[src/rtl/dplca_txop_claim_tracker_if.sv]
// D-PLCA TXOP claim tracker bus: receive-path observations in, claim table and pulses out.
interface dplca_txop_claim_tracker_if;
    logic         dplca_en;
    logic         dplca_aging;
    logic         plca_status;
    logic [1:0]   rx_cmd;
    logic [7:0]   curID;
    logic         to_done;
    logic         to_active;
    logic [511:0] txop_claim_table_unpacked;
    logic         dplca_txop_table_upd;
    logic         dplca_new_age;
    logic [8:0]   dplca_claim_count;

    // Side that drives the observations (PLCA RS receive path / 148.8 machine)
    modport master (
        output dplca_en, dplca_aging, plca_status, rx_cmd, curID, to_done, to_active,
        input  txop_claim_table_unpacked, dplca_txop_table_upd, dplca_new_age, dplca_claim_count
    );

    // Side that owns the claim table (the tracker itself)
    modport slave (
        input  dplca_en, dplca_aging, plca_status, rx_cmd, curID, to_done, to_active,
        output txop_claim_table_unpacked, dplca_txop_table_upd, dplca_new_age, dplca_claim_count
    );
endinterface

[src/rtl/dplca_txop_claim_tracker.sv]
// D-PLCA TXOP claim tracker: records which TO IDs are claimed, counts beacon
// cycles, ages the table every AGE_CYCLES beacons and reports the claim count.
module dplca_txop_claim_tracker #(
    parameter int AGE_CYCLES = 8,
    parameter int CLAIM_MAX  = 3
) (
    input logic                         clk,
    input logic                         reset_n,
    dplca_txop_claim_tracker_if.slave   bus
);

    localparam logic [1:0] CMD_BEACON = 2'b00;
    localparam logic [1:0] CLAIM_VAL  = 2'(CLAIM_MAX);
    localparam logic [7:0] AGE_LAST   = 8'(AGE_CYCLES - 1);

    logic [511:0] table_q;
    logic         prev_beacon;
    logic [7:0]   age_cnt;
    logic         upd_q;
    logic         new_age_q;
    logic [8:0]   count_q;
    logic [8:0]   count_next;

    logic clear;
    logic bcn_edge;
    logic claim;
    logic age_step;

    // dplca_en low wipes table state exactly like reset, without being a reset port
    assign clear    = !reset_n || !bus.dplca_en;
    assign bcn_edge = (bus.rx_cmd == CMD_BEACON) && !prev_beacon;
    assign claim    = bus.to_done && bus.to_active && bus.plca_status;
    assign age_step = bcn_edge && bus.dplca_aging && (age_cnt == AGE_LAST);

    // Beacon edge detection, cycle counting and the registered upd/new_age pulses
    always_ff @(posedge clk) begin
        if (clear) begin
            prev_beacon <= 1'b1;
            age_cnt     <= '0;
            upd_q       <= 1'b0;
            new_age_q   <= 1'b0;
        end else begin
            prev_beacon <= (bus.rx_cmd == CMD_BEACON);
            upd_q       <= bcn_edge;
            new_age_q   <= age_step;
            if (bcn_edge && bus.dplca_aging) begin
                age_cnt <= age_step ? 8'd0 : age_cnt + 8'd1;
            end
        end
    end

    // Claim table update: a claim on this cycle beats a simultaneous aging decrement
    always_ff @(posedge clk) begin
        for (int i = 0; i < 256; i++) begin
            if (clear) begin
                table_q[2*i +: 2] <= 2'd0;
            end else if (claim && (bus.curID == 8'(i))) begin
                table_q[2*i +: 2] <= CLAIM_VAL;
            end else if (age_step && (table_q[2*i +: 2] != 2'd0)) begin
                table_q[2*i +: 2] <= table_q[2*i +: 2] - 2'd1;
            end
        end
    end

    // Population count of nonzero entries in the current table
    always_comb begin
        count_next = '0;
        for (int i = 0; i < 256; i++) begin
            count_next = count_next + 9'(|table_q[2*i +: 2]);
        end
    end

    // Registered claim count, one cycle behind the table
    always_ff @(posedge clk) begin
        if (clear) begin
            count_q <= '0;
        end else begin
            count_q <= count_next;
        end
    end

    assign bus.txop_claim_table_unpacked = table_q;
    assign bus.dplca_txop_table_upd      = upd_q;
    assign bus.dplca_new_age             = new_age_q;
    assign bus.dplca_claim_count         = count_q;

endmodule
[src/flat_wrapper.sv]
// flat-port wrapper written by rule: the top's interface ports become plain ports
module dplca_txop_claim_tracker_flat 
#(
    parameter int AGE_CYCLES = 8,
    parameter int CLAIM_MAX  = 3
)
  (clk, reset_n, bus_dplca_en, bus_dplca_aging, bus_plca_status, bus_rx_cmd, bus_curID, bus_to_done, bus_to_active, bus_txop_claim_table_unpacked, bus_dplca_txop_table_upd, bus_dplca_new_age, bus_dplca_claim_count);
  dplca_txop_claim_tracker_if bus_i ();
  input logic clk;
  input logic reset_n;
  input wire logic [$bits(bus_i.dplca_en)-1:0] bus_dplca_en;
  input wire logic [$bits(bus_i.dplca_aging)-1:0] bus_dplca_aging;
  input wire logic [$bits(bus_i.plca_status)-1:0] bus_plca_status;
  input wire logic [$bits(bus_i.rx_cmd)-1:0] bus_rx_cmd;
  input wire logic [$bits(bus_i.curID)-1:0] bus_curID;
  input wire logic [$bits(bus_i.to_done)-1:0] bus_to_done;
  input wire logic [$bits(bus_i.to_active)-1:0] bus_to_active;
  output wire logic [$bits(bus_i.txop_claim_table_unpacked)-1:0] bus_txop_claim_table_unpacked;
  output wire logic [$bits(bus_i.dplca_txop_table_upd)-1:0] bus_dplca_txop_table_upd;
  output wire logic [$bits(bus_i.dplca_new_age)-1:0] bus_dplca_new_age;
  output wire logic [$bits(bus_i.dplca_claim_count)-1:0] bus_dplca_claim_count;
  assign bus_i.dplca_en = bus_dplca_en;
  assign bus_i.dplca_aging = bus_dplca_aging;
  assign bus_i.plca_status = bus_plca_status;
  assign bus_i.rx_cmd = bus_rx_cmd;
  assign bus_i.curID = bus_curID;
  assign bus_i.to_done = bus_to_done;
  assign bus_i.to_active = bus_to_active;
  assign bus_txop_claim_table_unpacked = bus_i.txop_claim_table_unpacked;
  assign bus_dplca_txop_table_upd = bus_i.dplca_txop_table_upd;
  assign bus_dplca_new_age = bus_i.dplca_new_age;
  assign bus_dplca_claim_count = bus_i.dplca_claim_count;
  dplca_txop_claim_tracker #(.AGE_CYCLES(AGE_CYCLES), .CLAIM_MAX(CLAIM_MAX)) u_core (.clk(clk), .reset_n(reset_n), .bus(bus_i));
endmodule
[config.mk]
export PLATFORM = asap7
export DESIGN_NAME = dplca_txop_claim_tracker_flat
export DESIGN_NICKNAME = d
export VERILOG_FILES = /design/src/rtl/dplca_txop_claim_tracker_if.sv /design/src/rtl/dplca_txop_claim_tracker.sv /design/src/flat_wrapper.sv
export SDC_FILE = /design/constraint.sdc
export NUM_CORES = 2
export LEC_CHECK = 0
export ABC_CLOCK_PERIOD_IN_PS = 1870
export BUFFER_PORTS_ARGS = -buffer_cell BUFx2_ASAP7_75t_R
export CORE_MARGIN = 0.5
export CORE_UTILIZATION = 50
export CORNER = WC
export CTS_CLUSTER_SIZE = 8
export DETAILED_ROUTE_END_ITERATION = 16
export PLACE_DENSITY = 0.85
export SYNTH_ARGS = -nofsm -noshare
export SYNTH_HDL_FRONTEND = slang
export SYNTH_SLANG_ARGS = --single-unit
[constraint.sdc]
# times in ps, capacitances in fF
create_clock -name clk -period 1870 [get_ports clk]
set_input_delay 93.5 -clock clk [delete_from_list [all_inputs] [get_ports clk]]
set_output_delay 93.5 -clock clk [all_outputs]
set_load 2 [all_outputs]
Word-level counts from Yosys, hierarchy flattened
Cells that the tools add are included.
{"block": "op_classes", "eq_ne": 256, "muxes": 513, "reduce_logical": 1291, "add_sub_neg": 512}
{"cell": "$add A9 B1 Y9", "count": 254}
{"cell": "$eq A8 B8 Y1 const B", "count": 128}
{"cell": "$mux W2", "count": 512}
{"cell": "$reduce_bool A2 Y1", "count": 512}
{"cell": "$logic_and A1 B1 Y1", "count": 517}
{"cell": "$eq A8 B7 Y1 const B", "count": 64}
{"cell": "$reduce_or A2 Y1", "count": 256}
{"cell": "$sub A2 B1 Y2 const B", "count": 256}
{"cell": "$eq A8 B6 Y1 const B", "count": 32}
{"cell": "$eq A8 B5 Y1 const B", "count": 16}
{"cell": "$eq A8 B4 Y1 const B", "count": 8}
{"cell": "$eq A8 B3 Y1 const B", "count": 5}
{"cell": "$eq A8 B2 Y1 const B", "count": 2}
{"cell": "$add A8 B1 Y8 const B", "count": 1}
{"cell": "$eq A8 B1 Y1 const B", "count": 1}
{"cell": "$logic_not A8 Y1", "count": 1}
{"cell": "$mux W8", "count": 1}
{"cell": "$logic_not A1 Y1", "count": 3}
{"cell": "$add A1 B1 Y2", "count": 1}
{"cell": "$logic_not A2 Y1", "count": 1}
{"cell": "$logic_or A1 B1 Y1", "count": 1}
{"block": "totals", "regBits": 532, "inputBits": 17}

Logic depth before layout (Yosys ltp)
{"block": "logic_depth", "depth_word": 256, "mapped_depth": 30, "mapped_depth_nobuf": 30}

Worst setup path before layout
Ideal clock, no wire load.
{"block": "synth_path", "path_type": "reg-to-reg", "from": "register u_core.table_q[2] (netlist: u_core.bus.txop_claim_table_unpacked[2])", "to": "register u_core.count_q[6] (netlist: u_core.bus.dplca_claim_count[6])", "slack_ps": 358.3, "stages_incl_launch_ff": 31, "t_arrival_ps": 1481.8, "synth_period_minus_slack_ps": 1511.7, "setup_ps": 29.9, "path_cell_list": "DFFHQNx1 NAND2x1 FAx1 XNOR2x2 FAx1 INVx1 FAx1 INVx1 FAx1 INVx1 FAx1 INVx1 FAx1 INVx1 FAx1 INVx1 FAx1 INVx1 FAx1 INVx1 FAx1 INVx1 FAx1 INVx1 FAx1 INVx1 FAx1 MAJx2 OA221x2 OR3x1 AOI21x1"}
{"block": "synth_between", "elab_chain_cells": 256}
{"item": "start: declaration", "line_no": "dplca_txop_claim_tracker.sv:16", "source": "logic [511:0] table_q;"}
{"item": "start signal: indexed assignment", "line_no": "dplca_txop_claim_tracker.sv:60", "source": "table_q[2*i +: 2] <= table_q[2*i +: 2] - 2'd1;"}
{"item": "$reduce_or A2 Y1", "line_no": "dplca_txop_claim_tracker.sv:69", "source": "count_next = count_next + 9'(|table_q[2*i +: 2]);"}
{"item": "$add A1 B1 Y2", "line_no": "dplca_txop_claim_tracker.sv:69"}
{"item": "$add A9 B1 Y9 (254 in a row)", "line_no": "dplca_txop_claim_tracker.sv:69"}
{"item": "end signal: assignment", "line_no": "dplca_txop_claim_tracker.sv:78", "source": "count_q <= count_next;"}
{"item": "end: declaration", "line_no": "dplca_txop_claim_tracker.sv:21", "source": "logic [8:0] count_q;"}
No other way between the ends.
A chain may end at the register's enable or synchronous reset.

Worst setup path in the final report
{"block": "layout_path", "from": "register u_core.table_q[214] (netlist: u_core.bus.txop_claim_table_unpacked[214])", "to": "register u_core.count_q[6] (netlist: u_core.bus.dplca_claim_count[6])"}
{"block": "layout_between", "elab_chain_cells": 150}
{"item": "$reduce_or A2 Y1", "line_no": "dplca_txop_claim_tracker.sv:69"}
{"item": "$add A9 B1 Y9 (149 in a row)", "line_no": "dplca_txop_claim_tracker.sv:69"}
No other way between the ends.

==> flow_summary.toml <==
[global_route]
via_count_of_the_first_global_routing_pass = 32427
grt_overflow = 0
grt_pass1_wl_um = 19700
m3_usage = 0.308
global_route_usage_sum = 0.162
global_route.peak_usage_layer = "M2"
maximum_number_of_pins_on_one_net_before_global_route_repair = 128
grt_util_m4 = 0.0670
globalRoutem2Util = 0.383

[clock_network]
clock_tree.htree_level_count = 3
postCtsResizedCells = 0
cts_tree = "done"
max-clock-path-buffers = 3
cts_buf_count = 76
clkLatencyLatePin_ps = 149
cts_sinks = 532
worst_setup_hold_path_clk_slew_ps = 15
cts.root.buffer_cell = "BUFx8_ASAP7_75t_R"

[routing]
post_drt_wl_per_cell_um = 2.97
via_density_per_instance = 7.89
final_antenna_net_count = 0
via_count = 36829
post-route-drc-count = 0
drt_pass1_iterations = 4
drt_first_iter_violations = 1118
wirelength_um = 13900

[worst_setup_path]
timing.rr.end = "u_core.bus.dplca_claim_count[6]"
cp_slowest_cell = "FAx1_ASAP7_75t_R"
r2r_slack_ps = 155
startpoint = "u_core.bus.txop_claim_table_unpacked[214]"
timing.critical_path.to_type = "register"
timing.critical_path.from_type = "register"
worstSetupEndpoint = "u_core.bus.dplca_claim_count[6]"
crit_path_max_fanout = 5
crit_path_frequent_cell = "FAx1_ASAP7_75t_R"
rr_worst_depth = 30
critPathMaxStageDelay_ps = 123
cp.required_ps = 1979
rr_startpoint = "u_core.bus.txop_claim_table_unpacked[214]"
worstPathArrival_ps = 1824
critical_path_class = "reg -> reg"

[logic_synthesis]
synth_comb_area_leader = "compound AO/OA/AOI/OAI gates"
synth-compound-area-share = 0.243
synthSimpleGateAreaFrac = 0.184
netlist_area_um2 = 473
synth_xor_xnor_area_share = 0.0136
synth_fp_nets = 4213
syn-instance-count = 3958
seq_area_frac_synth = 0.328
ys_async_sr_fraction = 0
synth_adder_area_share = 0.104
synth-main-ff-cell = "DFFHQNx1_ASAP7_75t_R"
postSynthAreaPerCell_um2 = 0.120
yosysWarningCount = 1
yosysUniqueCellTypes = 34
synth_seq_cells = 532

[sta]
finalClockSkew_ps = 16.0
post-route-period-util = 0.917
final_period_minus_worst_setup_slack_ps = 1715
setup_violation_total_in_the_final_timing_report = 0
grt_setup_unrepaired = "no"
tns_ps = 0
clock.fmax_mhz = 583
hold_slack_ps = 15.1
final-hold-violation-count = 0
maxSlewHeadroom = 0.141
slew_violations = 0
worst_slew_pin_slew_ps = 275

[floorplanning]
starting_density = 0.506
fp.dieArea_um2 = 1010
num_rows = 113
die_width_um = 31.8
core_area_um2 = 936
die-height_um = 31.8
design.portCount = 540

[pwr]
irDropWorstVdd_mv = 0.715
power_frac_comb = 0.034
finalPower_mw = 0.622
switching_share = 0.217
clock_power_share = 0.533
switchingPower_mw = 0.135
power.internal_mw = 0.479
pwr-share-seq = 0.433
p_leak_nw = 8050
pwr_density_cell_nw_per_um2 = 1170

[finish]
finish.net_count = 4634
post_layout_inst_area_um2 = 531
layout_common_cells = "920 x INVx1_ASAP7_75t_R, 578 x BUFx2_ASAP7_75t_R, 532 x DFFHQNx1_ASAP7_75t_R, 319 x NAND2x1_ASAP7_75t_R, 259 x AOI21x1_ASAP7_75t_R"
antenna_cells_inserted = 0
final_layout_size_suffix_gt1_frac = 0.290
mostFrequentLayoutCell = "INVx1_ASAP7_75t_R"
synthToLayoutAreaGrowth_pct = 12.3

[place]
hpwlAfterDp_um = 10400
place_area_um2 = 506
gp_congestion = 0.634
place.port_buffers = 539

[run_status]
outcome = "completed"

[run]
drv.max_cap_violation_count = 0

[min_path]
min-delay-path-class = "in -> reg"
-- area by class of cell --
type,instances,area (um^2)
inverter,920,40.2
clock buffer,76,23.1
timing repair buffer,599,44.5
clock inverter,8,2.38
tap,283,8.25
fill,4655,404
multi-input combinational,2250,258
sequential,532,155
-- per-stage QoR --
| step | instances | setup slack, ps | utilization |
|---|---|---|---|
| finish | 4668 | 155 | 0.568 |
| global route | 4668 | 45.0 | 0.568 |
| CTS | 4668 | 152 | 0.568 |
| detailed placement | 4581 | 173 | 0.540 |
| global placement | 4581 | 199 | 0.540 |
| floorplan | 3958 | 358 | - |
-- how the worst min path moves through the flow --
stage,from,to,depth (start not counted),slack [ps]
after CTS,bus_dplca_aging,u_core.age_cnt[0],4,7
after global routing,bus_dplca_aging,u_core.age_cnt[0],4,7
after detailed placement,u_core.prev_beacon,u_core.bus.dplca_txop_table_upd,1,92
after global placement,u_core.prev_beacon,u_core.bus.dplca_txop_table_upd,1,91
final,bus_dplca_aging,u_core.age_cnt[0],4,15
after floorplan,u_core.prev_beacon,u_core.bus.dplca_txop_table_upd,1,89
-- critical path: cells and delay by family (launching register included) --
kind | cells | cell delay (ps)
and+or+nand+nor | 2 | 84
buffers and inverters | 12 | 391
AOI/OAI and AO/OA | 2 | 75
adders and majority gates | 14 | 1024
DFF | 1 | 101
-- flip-flops by register name, summed over array words and instances, names as in the netlist --
signal                                cells
u_core.age_cnt                            8
u_core.bus.dplca_claim_count              9
u_core.bus.dplca_new_age                  1
u_core.bus.dplca_txop_table_upd           1
u_core.bus.txop_claim_table_unpacked    512
u_core.prev_beacon                        1
-- power groups by stage --
stage | Combinational (mW) | Clock, mW | Sequential [mW]
global route | 0.0216 | 0.342 | 0.269
finish | 0.0212 | 0.332 | 0.270
global placement | 0.0208 | 0 | 0.276
floorplan | 0.0181 | 0 | 0.276
CTS | 0.0209 | 0.331 | 0.270
detailed placement | 0.0208 | 0 | 0.276
-- cell families (layout without fill, tap and decap cells) --
family,count (synthesis),after routing
AO/OA/AOI/OAI,994,994
XOR/XNOR,40,40
AND/OR/NAND/NOR,973,973
adder cells (fa/ha/maj),243,243
flip-flops,532,532
buffers and inverters,1176,1603
-- Yosys cell counts (3+ instances only) --
library cell	number	area share
AOI21x1_ASAP7_75t_R	259	0.064
NOR2x1_ASAP7_75t_R	57	0.011
DFFHQNx1_ASAP7_75t_R	532	0.33
XNOR2x2_ASAP7_75t_R	20	0.0068
OAI22x1_ASAP7_75t_R	190	0.059
BUFx4f_ASAP7_75t_R	10	0.0025
NAND2x1_ASAP7_75t_R	319	0.059
OA31x2_ASAP7_75t_R	8	0.0037
FAx1_ASAP7_75t_R	238	0.10
AND3x1_ASAP7_75t_R	210	0.039
AND4x1_ASAP7_75t_R	70	0.015
AND5x1_ASAP7_75t_R	3	0.00074
AND2x2_ASAP7_75t_R	119	0.022
OR5x1_ASAP7_75t_R	11	0.0027
BUFx3_ASAP7_75t_R	18	0.0033
OA21x2_ASAP7_75t_R	256	0.055
BUFx6f_ASAP7_75t_R	10	0.0031
AO21x1_ASAP7_75t_R	197	0.036
OAI21x1_ASAP7_75t_R	12	0.0030
MAJx2_ASAP7_75t_R	5	0.0014
INVx1_ASAP7_75t_R	920	0.085
OA211x2_ASAP7_75t_R	6	0.0015
OR2x2_ASAP7_75t_R	149	0.028
AO221x1_ASAP7_75t_R	61	0.019
OR3x1_ASAP7_75t_R	14	0.0026
XOR2x2_ASAP7_75t_R	20	0.0068
BUFx2_ASAP7_75t_R	218	0.034
OR4x1_ASAP7_75t_R	18	0.0039
-- timing repair --
| item | CTS | global route |
|---|---|---|
| hold endpoints to repair | 2 | 0 |
| hold buffers | 3 | 0 |
| setup buffers | 0 | 0 |
| endpoints found under the setup margin | 0 | 0 |
-- routing by layer --
layer,vias up,routed length (um),part of all wire
M1,12858,-,-
M6,0,18,0.0013
M5,12,541,0.039
M7,-,0,0
M2,20180,4580,0.33
M3,3323,6350,0.46
M4,456,2360,0.17
(Power assumes the default switching activity.)
